===== src/rtl/pipe_stage_skid_if.sv =====
// Handshake bundle between a pipeline stage register and its neighbours:
// upstream beat (valid/ready + IR/ctrl/payload) and downstream beat.
interface pipe_stage_skid_if #(
    parameter int IR_W      = 16,
    parameter int CTRL_W    = 8,
    parameter int PAYLOAD_W = 96
);
    logic                 in_valid;
    logic                 in_ready;
    logic [IR_W-1:0]      in_ir;
    logic [CTRL_W-1:0]    in_ctrl;
    logic [PAYLOAD_W-1:0] in_payload;

    logic                 out_valid;
    logic                 out_ready;
    logic [IR_W-1:0]      out_ir;
    logic [CTRL_W-1:0]    out_ctrl;
    logic [PAYLOAD_W-1:0] out_payload;

    // Environment side: drives the incoming beat and downstream ready.
    modport master (
        output in_valid, in_ir, in_ctrl, in_payload, out_ready,
        input  in_ready, out_valid, out_ir, out_ctrl, out_payload
    );

    // Stage side.
    modport slave (
        input  in_valid, in_ir, in_ctrl, in_payload, out_ready,
        output in_ready, out_valid, out_ir, out_ctrl, out_payload
    );
endinterface


===== src/rtl/pipe_stage_skid.sv =====
// Inter-stage pipeline register with a two-entry skid buffer, flush-to-bubble,
// optional RA-field override on capture and a saturating bubble counter.
module pipe_stage_skid #(
    parameter int                   IR_W      = 16,
    parameter logic [IR_W-1:0]      NOP_IR    = 16'hF000,
    parameter int                   CTRL_W    = 8,
    parameter logic [CTRL_W-1:0]    CTRL_NOP  = 8'h00,
    parameter int                   PAYLOAD_W = 96,
    parameter int                   RA_LO     = 9,
    parameter int                   RA_W      = 3,
    parameter int                   CNT_W     = 16
) (
    input  logic                clk,
    input  logic                reset,
    pipe_stage_skid_if.slave    bus,
    input  logic                flush,
    input  logic                mod_ra_en,
    input  logic [RA_W-1:0]     mod_ra,
    output logic [1:0]          occupancy,
    output logic [CNT_W-1:0]    bubble_cnt,
    input  logic                cnt_clr
);

    typedef enum logic [1:0] {EMPTY, ONE, TWO} state_t;
    typedef enum logic [1:0] {M_HOLD, M_IN, M_SKID, M_NOP} mainSel_t;
    typedef enum logic [1:0] {S_HOLD, S_IN, S_NOP} skidSel_t;

    typedef struct packed {
        logic [IR_W-1:0]      ir;
        logic [CTRL_W-1:0]    ctrl;
        logic [PAYLOAD_W-1:0] payload;
    } entry_t;

    localparam entry_t NOP_ENTRY = '{ir: NOP_IR, ctrl: CTRL_NOP, payload: '0};

    state_t   state, stateNext;
    mainSel_t mainSel;
    skidSel_t skidSel;
    entry_t   mainQ, skidQ, capEntry;
    logic     accept, pop;

    assign bus.in_ready  = (state != TWO);
    assign bus.out_valid = (state != EMPTY);
    assign accept        = bus.in_valid & bus.in_ready & ~flush;
    assign pop           = bus.out_valid & bus.out_ready;

    always_comb begin
        capEntry         = '{ir: bus.in_ir, ctrl: bus.in_ctrl, payload: bus.in_payload};
        if (mod_ra_en) begin
            capEntry.ir[RA_LO +: RA_W] = mod_ra;
        end
    end

    always_ff @(posedge clk or negedge reset) begin
        if (!reset) begin
            state <= EMPTY;
        end else begin
            state <= stateNext;
        end
    end

    // Flush overrides everything; a pop in that cycle needs no action because
    // downstream has already taken the head it sampled.
    always_comb begin
        stateNext = state;
        mainSel   = M_HOLD;
        skidSel   = S_HOLD;
        if (flush) begin
            stateNext = EMPTY;
            mainSel   = M_NOP;
            skidSel   = S_NOP;
        end else begin
            case (state)
                EMPTY: begin
                    if (accept) begin
                        mainSel   = M_IN;
                        stateNext = ONE;
                    end
                end
                ONE: begin
                    if (accept && pop) begin
                        mainSel   = M_IN;
                    end else if (accept) begin
                        skidSel   = S_IN;
                        stateNext = TWO;
                    end else if (pop) begin
                        mainSel   = M_NOP;
                        stateNext = EMPTY;
                    end
                end
                TWO: begin
                    if (pop) begin
                        mainSel   = M_SKID;
                        skidSel   = S_NOP;
                        stateNext = ONE;
                    end
                end
                default: begin
                    stateNext = EMPTY;
                    mainSel   = M_NOP;
                    skidSel   = S_NOP;
                end
            endcase
        end
    end

    // Vacated entries are refilled with the bubble so the outputs can be
    // driven straight from the main entry without gating.
    always_ff @(posedge clk or negedge reset) begin
        if (!reset) begin
            mainQ <= NOP_ENTRY;
            skidQ <= NOP_ENTRY;
        end else begin
            case (mainSel)
                M_IN:    mainQ <= capEntry;
                M_SKID:  mainQ <= skidQ;
                M_NOP:   mainQ <= NOP_ENTRY;
                default: mainQ <= mainQ;
            endcase
            case (skidSel)
                S_IN:    skidQ <= capEntry;
                S_NOP:   skidQ <= NOP_ENTRY;
                default: skidQ <= skidQ;
            endcase
        end
    end

    assign bus.out_ir      = mainQ.ir;
    assign bus.out_ctrl    = mainQ.ctrl;
    assign bus.out_payload = mainQ.payload;

    always_comb begin
        occupancy = 2'd0;
        case (state)
            ONE:     occupancy = 2'd1;
            TWO:     occupancy = 2'd2;
            default: occupancy = 2'd0;
        endcase
    end

    always_ff @(posedge clk or negedge reset) begin
        if (!reset) begin
            bubble_cnt <= '0;
        end else if (cnt_clr) begin
            bubble_cnt <= '0;
        end else if (bus.out_ready && !bus.out_valid && (bubble_cnt != '1)) begin
            bubble_cnt <= bubble_cnt + 1'b1;
        end
    end

    // Entries not holding a live beat must always carry the bubble.
    assert property (@(posedge clk) disable iff (!reset)
                     (state == EMPTY) |-> (mainQ == NOP_ENTRY));
    assert property (@(posedge clk) disable iff (!reset)
                     (state != TWO) |-> (skidQ == NOP_ENTRY));

endmodule

===== src/flat_wrapper.sv =====
// flat-port wrapper written by rule: the top's interface ports become plain ports
module pipe_stage_skid_flat 
#(
    parameter int                   IR_W      = 16,
    parameter logic [IR_W-1:0]      NOP_IR    = 16'hF000,
    parameter int                   CTRL_W    = 8,
    parameter logic [CTRL_W-1:0]    CTRL_NOP  = 8'h00,
    parameter int                   PAYLOAD_W = 96,
    parameter int                   RA_LO     = 9,
    parameter int                   RA_W      = 3,
    parameter int                   CNT_W     = 16
)
  (clk, reset, flush, mod_ra_en, mod_ra, occupancy, bubble_cnt, cnt_clr, bus_in_valid, bus_in_ir, bus_in_ctrl, bus_in_payload, bus_out_ready, bus_in_ready, bus_out_valid, bus_out_ir, bus_out_ctrl, bus_out_payload);
  pipe_stage_skid_if #(.IR_W(IR_W), .CTRL_W(CTRL_W), .PAYLOAD_W(PAYLOAD_W)) bus_i ();
  input  logic clk;
  input  logic reset;
  input  logic flush;
  input  logic mod_ra_en;
  input  logic [RA_W-1:0] mod_ra;
  output logic [1:0] occupancy;
  output logic [CNT_W-1:0] bubble_cnt;
  input  logic cnt_clr;
  input wire logic [$bits(bus_i.in_valid)-1:0] bus_in_valid;
  input wire logic [$bits(bus_i.in_ir)-1:0] bus_in_ir;
  input wire logic [$bits(bus_i.in_ctrl)-1:0] bus_in_ctrl;
  input wire logic [$bits(bus_i.in_payload)-1:0] bus_in_payload;
  input wire logic [$bits(bus_i.out_ready)-1:0] bus_out_ready;
  output wire logic [$bits(bus_i.in_ready)-1:0] bus_in_ready;
  output wire logic [$bits(bus_i.out_valid)-1:0] bus_out_valid;
  output wire logic [$bits(bus_i.out_ir)-1:0] bus_out_ir;
  output wire logic [$bits(bus_i.out_ctrl)-1:0] bus_out_ctrl;
  output wire logic [$bits(bus_i.out_payload)-1:0] bus_out_payload;
  assign bus_i.in_valid = bus_in_valid;
  assign bus_i.in_ir = bus_in_ir;
  assign bus_i.in_ctrl = bus_in_ctrl;
  assign bus_i.in_payload = bus_in_payload;
  assign bus_i.out_ready = bus_out_ready;
  assign bus_in_ready = bus_i.in_ready;
  assign bus_out_valid = bus_i.out_valid;
  assign bus_out_ir = bus_i.out_ir;
  assign bus_out_ctrl = bus_i.out_ctrl;
  assign bus_out_payload = bus_i.out_payload;
  pipe_stage_skid #(.IR_W(IR_W), .NOP_IR(NOP_IR), .CTRL_W(CTRL_W), .CTRL_NOP(CTRL_NOP), .PAYLOAD_W(PAYLOAD_W), .RA_LO(RA_LO), .RA_W(RA_W), .CNT_W(CNT_W)) u_core (.clk(clk), .reset(reset), .bus(bus_i), .flush(flush), .mod_ra_en(mod_ra_en), .mod_ra(mod_ra), .occupancy(occupancy), .bubble_cnt(bubble_cnt), .cnt_clr(cnt_clr));
endmodule

===== config.mk =====
export PLATFORM = ihp-sg13g2
export DESIGN_NAME = pipe_stage_skid_flat
export DESIGN_NICKNAME = d
export VERILOG_FILES = /design/src/rtl/pipe_stage_skid_if.sv /design/src/rtl/pipe_stage_skid.sv /design/src/flat_wrapper.sv
export SDC_FILE = /design/constraint.sdc
export NUM_CORES = 1
export LEC_CHECK = 0
export BUFFER_PORTS_ARGS = -buffer_cell sg13g2_buf_2
export CAP_MARGIN = 15
export CORE_AREA = 22 22 171 285
export DETAILED_ROUTE_END_ITERATION = 10
export DIE_AREA = 0 0 193 307
export HOLD_SLACK_MARGIN = 0.15
export PLACE_DENSITY = 0.9
export REMOVE_ABC_BUFFERS = 1
export SLEW_MARGIN = 20
export SYNTH_ARGS = -nofsm -noshare
export SYNTH_HDL_FRONTEND = slang
export SYNTH_SLANG_ARGS = --single-unit

===== constraint.sdc =====
create_clock -name clk -period 2.5 [get_ports clk]
set_input_delay 0.375 -clock clk [delete_from_list [all_inputs] [get_ports clk]]
set_output_delay 0.375 -clock clk [all_outputs]
set_load 0.01 [all_outputs]

==> impl_metrics.json, run 1 <==
{
  "cp_cell_sequence": "buf_2, buf_1, nor2b_1, o21ai_1, buf_1, buf_1, buf_1, nand3_1, a22oi_1",
  "arrival_ns": 1.78,
  "gp_congestion": 0.5560,
  "cts_setup_buffers": 0,
  "yosysWarnings": 1,
  "crit_path_frequent_cell": "buf_1",
  "syn_area_per_cell_um2": 17.26,
  "hpwl_um": 40160,
  "fin_crit_ns": 1.606,
  "hold_path_class": "in -> reg",
  "nWellTaps": 0,
  "synth-seq-cells": 258,
  "ys_seq_area_share_pct": 55.20,
  "drv_cap": 0,
  "tightest_slew_ns": 0.3729,
  "cts_resized": 0,
  "drive_above_1_share_pct": 19.38,
  "drv_fanout": 0,
  "via_per_inst": 6.398,
  "grt_max_degree": 9,
  "final_nets": 1863,
  "r2r-end": "u_core.bus.out_payload[7]",
  "synthToLayoutAreaGrowth_pct": 21.02,
  "htreeDepth": 3,
  "crit_fanout": 8,
  "portBuffers": 269,
  "rows": 69,
  "path_buf_inv": 5,
  "metal3WireLength_um": 21100,
  "path_class": "in -> reg",
  "required_ns": 2.67,
  "ir_drop_mv": 5.810,
  "path_delay_family": "buffers and inverters",
  "cts_buffers": 42,
  "period_share_pct": 64.26,
  "clkTransAtPathRegs_ns": 0.03,
  "hold_viol_final": 0,
  "grt_setup_unrepaired": "false",
  "r2r_start": "u_core.state[1]",
  "layout_common_cells": "buf_2 (278), dfrbpq_1 (258), nand3_1 (241)",
  "fp.dieW_um": 193,
  "clock-skew-final_ns": 0.006895,
  "cpPeakStageDelay_ns": 0.23,
  "tritoncts": "built",
  "wl_metal4_um": 3057,
  "ys_types": 30,
  "synth_top_area_share_pct": 55.20,
  "grt_pass1_vias": 11079,
  "grt.overflow.total": 0,
  "fmax_mhz": 622.5,
  "clk_latency_ns": 0.31,
  "crit_start": "bus_out_ready",
  "ctsRootBufferMaster": "buf_8",
  "critPathCapture": "u_core.bus.out_payload[7]",
  "multiInputGateArea_um2": 8250,
  "slew_headroom_pct": 85.13,
  "dr.max_layer_used": "Metal5",
  "cp-start-kind": "primary input",
  "wirelength_um": 51410,
  "cts_sinks": 258,
  "placedCellCount": 1689,
  "r2r_cells": 7,
  "antenna_found_initial": 0,
  "wl_metal2_um": 27240,
  "p_leak_nw": 916.9,
  "fp.dieH_um": 307,
  "regArea_um2": 12640,
  "start_util_pct": 59.01,
  "synthCells": 1327,
  "io_pins": 270,
  "via_count": 11126,
  "cts_buffer_depth": 3,
  "r2r_slack_ns": 0.91,
  "die-area_um2": 59250,
  "fillers": 1643,
  "end_kind": "flop",
  "final_common_cell": "buf_2",
  "avgRoutedWirePerCell_um": 29.56,
  "maxSlewViolCount": 0,
  "utilization_pct": 71.41,
  "first_pass_iters": 5,
  "core_area_um2": 38810,
  "cellPowerDensity_nw_per_um2": 390.5,
  "finalNonFillerCells": 1739,
  "track_usage_pct": 11.39,
  "grt_pass1_wl_um": 78290,
  "cp.depth": 9,
  "setup-violations-final": 0,
  "slowest_stage": "buf_1",
  "hold-worst-slack_ns": 0.2511,
  "status": "finished, final reports clean",
  "yosys.area.top_type": "dfrbpq_1",
  "diodes": 0,
  "drt.antenna.violating_nets": 0,
  "synthTopCellsByArea": "dfrbpq_1 (55%), nand3_1 (9.5%), a21o_1 (6.8%)",
  "drc": 0,
  "syn_area_um2": 22900,
  "drtIter0Drc": 845,
  "postCtsHoldBufs": 0
}
## per-stage QoR
stage / TNS (ns) / cell area, um^2 / total power [mW] / setup WS (ns)
final: 0 / 27720 / 10.82 / 0.8935
after CTS: 0 / 27720 / 10.85 / 0.8513
after floorplan: -190.78 / 21610 / 6.459 / -1.236
after detailed placement: 0 / 25640 / 6.975 / 0.5257
after global placement: 0 / 25640 / 6.942 / 0.6557
after global routing: 0 / 27720 / 11.09 / 0.6943
## final cells by class
class                   instances  share of cell area (%)
clock buffers                  50                   7.476
inverters                     132                   2.592
multi-input cells             817                   29.77
flip-flops and latches        258                   45.60
repair buffers                482                   14.56
## tightest hold or removal path: stages
cell	delay, ns
buf_2	0.06
nand3_1	0.04
a22oi_1	0.05
## flip-flops by register name, indices dropped and copies added (netlist names)
name                    count
u_core.skidQ              120
u_core.bus.out_payload     96
u_core.bubble_cnt          16
u_core.bus.out_ir          16
u_core.bus.out_ctrl         8
u_core.state                2
## power by group
part / total [mW] / internal (mW) / switching (mW)
clock network: 3.88 / 2.64 / 1.25
registers: 6.02 / 5.92 / 0.0985
logic: 0.921 / 0.375 / 0.546
total: 10.8 / 8.93 / 1.89
## routing by layer
layer	up-vias	track usage (%)
Metal5	-	0
Metal4	4	0.7461
Metal3	483	16.18
Metal2	5086	30.25
Metal1	5553	-
## Yosys cell counts
cell,instances
nand2b_1,1
buf_2,42
nand2b_2,1
buf_1,49
nor4_2,2
buf_8,15
buf_4,14
nor2b_1,12
nor2_1,12
o21ai_1,5
and3_1,4
nor2_2,1
mux2_1,9
a221oi_1,1
and2_1,117
nor3_1,10
nand3b_1,5
dfrbpq_1,258
nand3_1,241
nor4_1,2
nor3_2,1
a22oi_1,121
nand2_1,6
inv_1,132
and4_1,4
nand4_1,7
a21oi_2,2
a21oi_1,11
a21o_1,122
or2_1,120
## kinds of logic after synthesis
family,after synthesis,synth area share (%)
buffers and inverters,252,8.788
muxes,9,0.7132
DFF,258,55.20
AOI/OAI and AO/OA,262,13.32
and+or+nand+nor,546,21.97
## how the worst min path moves through the flow
stage                                          start                          to  slack (ns)  depth (start not counted)
after CTS                               bus_in_ir[4]        u_core.bus.out_ir[4]        0.22                          3
after floorplan           u_core.bus.out_payload[24]  u_core.bus.out_payload[24]        0.29                          2
final                                   bus_in_ir[4]        u_core.bus.out_ir[4]        0.25                          3
after detailed placement  u_core.bus.out_payload[31]  u_core.bus.out_payload[31]        0.29                          2
after global placement    u_core.bus.out_payload[31]  u_core.bus.out_payload[31]        0.29                          2
after global routing              bus_in_payload[35]  u_core.bus.out_payload[35]        0.22                          3
Note: power is estimated with default switching activity, not from simulation.
==> run 2: changes to the inputs <==
- ABC_AREA: default -> 1
- CORE_AREA: 22 22 171 285 -> 22 22 178 298
- DIE_AREA: 0 0 193 307 -> 0 0 200 320
- PLACE_DENSITY: 0.9 -> 0.8
- clock period: 2.5 -> 1.4 ns (I/O delays scaled with it)
==> impl_metrics.json, run 2 <==
{
  "crit_path_frequent_cell": "buf_1",
  "clkTransAtPathRegs_ns": 0.02,
  "synthCells": 1207,
  "cp_cell_sequence": "nand2_2, buf_1, buf_1, buf_1, buf_1, buf_1, buf_1, buf_1, buf_1, buf_1, buf_1, buf_1, buf_1, buf_1, nor2_1, nor2_1, nor3_2, nand2_2, nand2_2",
  "grt_pass1_vias": 10973,
  "final_nets": 1929,
  "synth_compound_area_share_pct": 19.51,
  "syn_area_um2": 20600,
  "synthSimpleGateAreaFrac_pct": 9.152,
  "grt.overflow.total": 0,
  "io_pins": 270,
  "wirelength_um": 54160,
  "dr.max_layer_used": "Metal5",
  "synthToLayoutAreaGrowth_pct": 40.35,
  "clock-skew-final_ns": 0.009137,
  "arrival_ns": 1.78,
  "diodes": 0,
  "yosys.area.top_type": "dfrbpq_1",
  "slew_headroom_pct": 90.57,
  "grt_pass1_wl_um": 80810,
  "drt.antenna.violating_nets": 0,
  "p_leak_nw": 1114,
  "slowest_stage": "dfrbpq_2",
  "end_kind": "flop",
  "hp-start": "bus_in_ir[11]",
  "drv_fanout": 0,
  "nWellTaps": 0,
  "path_class": "reg -> reg",
  "via_count": 11121,
  "fin_crit_ns": 1.595,
  "portBuffers": 269,
  "fp.dieH_um": 320,
  "required_ns": 1.59,
  "yosysWarnings": 1,
  "drv_cap": 0,
  "gp_congestion": 0.5529,
  "tritoncts": "built",
  "cpPeakStageDelay_ns": 0.19,
  "drtIter0Drc": 895,
  "synth_comb_area_leader": "compound AO/OA/AOI/OAI gates",
  "final.setup.tns_ns": -2.454,
  "avgRoutedWirePerCell_um": 30.00,
  "synth-seq-cells": 258,
  "wl_metal2_um": 29650,
  "drc": 0,
  "crit_fanout": 2,
  "ys_seq_area_share_pct": 61.36,
  "fillers": 1802,
  "cts_buffer_depth": 3,
  "via_per_inst": 6.161,
  "period_share_pct": 113.9,
  "final_common_cell": "buf_2",
  "start_util_pct": 48.67,
  "die-area_um2": 64000,
  "core_area_um2": 42330,
  "layout_common_cells": "buf_2 (314), inv_1 (257), dfrbpq_1 (254)",
  "violations": "negative setup slack",
  "htreeDepth": 3,
  "rows": 72,
  "layout_setup_ws_ns": -0.1950,
  "fmax_mhz": 626.9,
  "maxSlewViolCount": 0,
  "syn_area_per_cell_um2": 17.07,
  "whs_path_depth": 3,
  "cp-start-kind": "flop",
  "grt_setup_unrepaired": "true",
  "synth_mux_area_share_pct": 0,
  "clk_latency_ns": 0.31,
  "ys_top_cells_by_count": "inv_1 (260), dfrbpq_1 (258), nand2_1 (140)",
  "synth_xor_area_share_pct": 0,
  "fp.dieW_um": 200,
  "ir_drop_mv": 12.35,
  "ys.flop_type": "dfrbpq_1",
  "grt_max_degree": 9,
  "r2r_start": "u_core.bubble_cnt[1]",
  "setup-violations-final": 16,
  "tightest_slew_ns": 0.2364,
  "power_mw": 20.37,
  "wl_metal4_um": 4373,
  "synthTopCellsByArea": "dfrbpq_1 (61%), a221oi_1 (8.2%), inv_1 (6.9%)",
  "yosysMostFrequentCell": "inv_1",
  "cts_sinks": 258,
  "cts_buffers": 42,
  "hold_path_class": "in -> reg",
  "drive_above_1_share_pct": 25.37,
  "crit_start": "u_core.bubble_cnt[1]",
  "track_usage_pct": 11.04,
  "r2r_cells": 19,
  "largest_reg_flops": 120,
  "synth_top_area_share_pct": 61.36,
  "first_pass_iters": 5,
  "ctsRootBufferMaster": "buf_8",
  "hold_viol_final": 0,
  "hpwl_um": 38780,
  "antenna_found_initial": 0,
  "top_register": "u_core.skidQ",
  "metal3WireLength_um": 20080,
  "ys_types": 20,
  "status": "finished, violations left",
  "cellPowerDensity_nw_per_um2": 704.7
}
[run 2: cell count changes in the layout (fill, tap and decap cells not counted), moves of 108 or more]
cell | before | now
o21ai_1 | 5 | 129
nand3_1 | 241 | 17
nand2_1 | 6 | 130
or2_1 | 120 | 0
a21oi_1 | 11 | 119
inv_1 | 132 | 257
a221oi_1 | 1 | 117
dlygate4sd3_1 | 0 | 119
a21o_1 | 122 | 0
and2_1 | 117 | 0
a22oi_1 | 121 | 4
[run 2: final timing paths]
check	slack, ns	endpoint
min in group asynchronous	0.27	u_core.bus.out_payload[68]
max in group asynchronous	0.65	u_core.bubble_cnt[7]
worst min register to register	0.29	u_core.bus.out_payload[37]
worst max register to register	-0.20	u_core.bubble_cnt[3]
worst min-delay path	0.18	u_core.skidQ[115]
worst max-delay path	-0.20	u_core.bubble_cnt[3]
[run 2: final cells by class]
class,instances,area (um^2),area share [%]
inverter,260,1424,4.927
sequential,258,12650,43.74
clock buffer,50,2072,7.167
multi-input combinational,604,5989,20.72
timing repair buffer,633,6779,23.45
[run 2: what timing repair did]
action                                  CTS  global route
endpoints found under the setup margin   66           190
hold buffers                            119             0
gates resized for setup                  11            35
endpoints found under the hold margin   230             0
pin swaps                                 1             6
setup buffers                            15             4
[run 2: per-stage QoR]
stage	std cells	hold WS [ns]	cell area, um^2	worst slack [ns]	utilization, %
after floorplan	1122	0.2659	19960	-4.042	-
after global placement	1618	0.2754	24590	-0.01896	58.10
after detailed placement	1618	0.2788	24590	-0.1137	58.10
after CTS	1801	0.1541	28750	-0.09661	67.91
after global routing	1805	0.1542	28910	-0.3078	68.30
final	1805	0.1771	28910	-0.1950	68.30
[run 2: power breakdown]
group          internal [mW]  switching, mW
sequential              10.8          0.238
combinational           1.08           1.29
clock                   4.71           2.26
total                   16.6           3.79
[run 2: per-layer routing]
metal | vias up | track usage (%)
Metal3 | 533 | 14.13
Metal2 | 5141 | 30.30
Metal5 | - | 0
Metal1 | 5437 | -
Metal4 | 10 | 1.600
[run 2: kinds of logic after synthesis]
logic type,after synthesis
flops,258
buf+inv,345
simple gates,232
compound gates,372
[run 2: critical path: cells and delay by family (launching register included)]
family,cells,cell delay (ns)
buf+inv,13,0.88
flops,1,0.19
simple gates,6,0.41
==> run 3: changes to the inputs <==
- CELL_PAD_IN_SITES_DETAIL_PLACEMENT: default -> 2
- CELL_PAD_IN_SITES_GLOBAL_PLACEMENT: default -> 2
- CORE_AREA: 22 22 178 298 -> 22 22 204 343
- DIE_AREA: 0 0 200 320 -> 0 0 226 365
- PLACE_DENSITY: 0.8 -> 0.93
- clock period: 1.4 -> 1.78 ns (I/O delays scaled with it)
==> impl_metrics.json, run 3 (synthesis gave the netlist of run 2 again) <==
{
  "status": "finished, violations left",
  "violations": "negative setup slack",
  "ir_drop_mv": 9.168,
  "clock-skew-final_ns": 0.006598,
  "slew_headroom_pct": 86.35,
  "cts_sinks": 258,
  "end_kind": "flop",
  "whs_path_depth": 3,
  "drt.antenna.violating_nets": 0,
  "diodes": 0,
  "layout_setup_ws_ns": -0.03907,
  "drv_fanout": 0,
  "tritoncts": "built",
  "via_count": 11133,
  "hold_path_class": "in -> reg",
  "tightest_slew_ns": 0.3423,
  "largest_reg_flops": 120,
  "first_pass_iters": 4,
  "final_common_cell": "buf_2",
  "nWellTaps": 0,
  "top_register": "u_core.skidQ",
  "placed_cell_area_um2": 24310,
  "gp_congestion": 0.5670,
  "ctsRootBufferMaster": "buf_16",
  "final_nets": 1821,
  "clk_latency_ns": 0.27,
  "grt.overflow.total": 0,
  "via_per_inst": 6.560,
  "antenna_found_initial": 0,
  "fp.dieW_um": 226,
  "setup-violations-final": 13,
  "wirelength_um": 67300,
  "io_pins": 270,
  "cts_buffers": 42,
  "die-area_um2": 82490,
  "hpwl_um": 47000,
  "grt_pass1_wl_um": 96080,
  "hold-worst-slack_ns": 0.1927,
  "p_leak_nw": 2079,
  "grt_pass1_vias": 11520,
  "rows": 84,
  "hold_viol_final": 0,
  "synthToLayoutAreaGrowth_pct": 32.20,
  "htreeDepth": 3,
  "arrival_ns": 1.96,
  "cellPowerDensity_nw_per_um2": 607.6,
  "drtIter0Drc": 740,
  "r2r_cells": 13,
  "grt_max_degree": 9,
  "fp.dieH_um": 365,
  "track_usage_pct": 10.37,
  "path_class": "reg -> reg",
  "period_share_pct": 102.2,
  "maxSlewViolCount": 0,
  "drv_cap": 0,
  "drc": 0,
  "core_area_um2": 57760,
  "design_area_um2": 27230,
  "fin_crit_ns": 1.819,
  "grt_setup_unrepaired": "true",
  "crit_fanout": 8,
  "portBuffers": 269,
  "clkTransAtPathRegs_ns": 0.03,
  "avgRoutedWirePerCell_um": 39.66,
  "layout_common_cells": "buf_2 (304), inv_1 (260), dfrbpq_1 (254)",
  "drive_above_1_share_pct": 24.40,
  "required_ns": 1.93,
  "cts_buffer_depth": 3,
  "start_util_pct": 35.66,
  "cp-start-kind": "flop",
  "fmax_mhz": 549.7
}
## run 3: cell count changes in the layout (fill, tap and decap cells not counted), moves of 9 or more
cell           delta
buf_16            +9
buf_2            -10
buf_8            -16
dlygate4sd3_1    -90
## run 3: cell type report
type                       instances  area [um^2]
fill                            3607        30530
sequential                       258        12650
multi-input combinational        604         5915
timing repair buffer             525         4988
clock buffer                      50         2268
inverter                         260         1415
## run 3: final timing paths
| path | start | endpoint | slack, ns |
|---|---|---|---|
| hold reg to reg | u_core.bus.out_ir[8] | u_core.bus.out_ir[8] | 0.28 |
| hold / removal | bus_in_payload[73] | u_core.skidQ[73] | 0.19 |
| max in group asynchronous | reset | u_core.bus.out_payload[11] | 0.81 |
| setup reg to reg | u_core.bubble_cnt[0] | u_core.bubble_cnt[6] | -0.04 |
| min in group asynchronous | reset | u_core.bus.out_payload[87] | 0.31 |
| setup / recovery | u_core.bubble_cnt[0] | u_core.bubble_cnt[6] | -0.04 |
## run 3: power breakdown
part | internal [mW] | total (mW) | switching, mW
logic | 0.694 | 1.78 | 1.09
clock network | 4.08 | 6.06 | 1.98
registers | 8.49 | 8.70 | 0.210
total | 13.3 | 16.5 | 3.28
## run 3: layer usage
layer	global-route usage (%)	vias to the layer above	routed length, um	share of wire [%]
Metal1	-	5226	-	-
Metal2	29.02	5631	39290	58
Metal3	13.70	276	25500	38
Metal4	0.5670	0	2515	3.7
Metal5	0	-	0	0
## run 3: what timing repair did
item / in CTS / in global routing
endpoints found under the setup margin: 15 / 43
pin swaps: 0 / 5
gates cloned: 0 / 0
hold buffers: 22 / 7
setup buffers: 1 / 18
resized for setup: 0 / 15
hold endpoints to repair: 22 / 7
## run 3: critical path, cell delays in order (launching register included)
cell,delay (ns)
dfrbpq_2,0.20
nand2_2,0.08
nor3_2,0.12
nand4_1,0.16
nor3_2,0.14
nand4_1,0.11
buf_2,0.11
nor3_2,0.12
nand3_1,0.19
nand2_2,0.13
buf_8,0.10
buf_8,0.08
nand3_1,0.10
nand2_2,0.06
## run 3: metrics by stage
step | util [%] | setup WS, ns | power [mW] | setup TNS, ns | std cells
2_1_floorplan | - | -3.662 | 9.463 | -590.70 | 1122
3_3_place_gp | 42.06 | 0.1607 | 10.25 | 0 | 1599
3_5_place_dp | 42.08 | 0.04469 | 10.38 | 0 | 1601
4_1_cts | 46.65 | 0.01124 | 16.45 | 0 | 1674
5_1_grt | 47.14 | -0.1722 | 16.98 | -2.231 | 1697
6_report | 47.14 | -0.03907 | 16.55 | -0.2355 | 1697
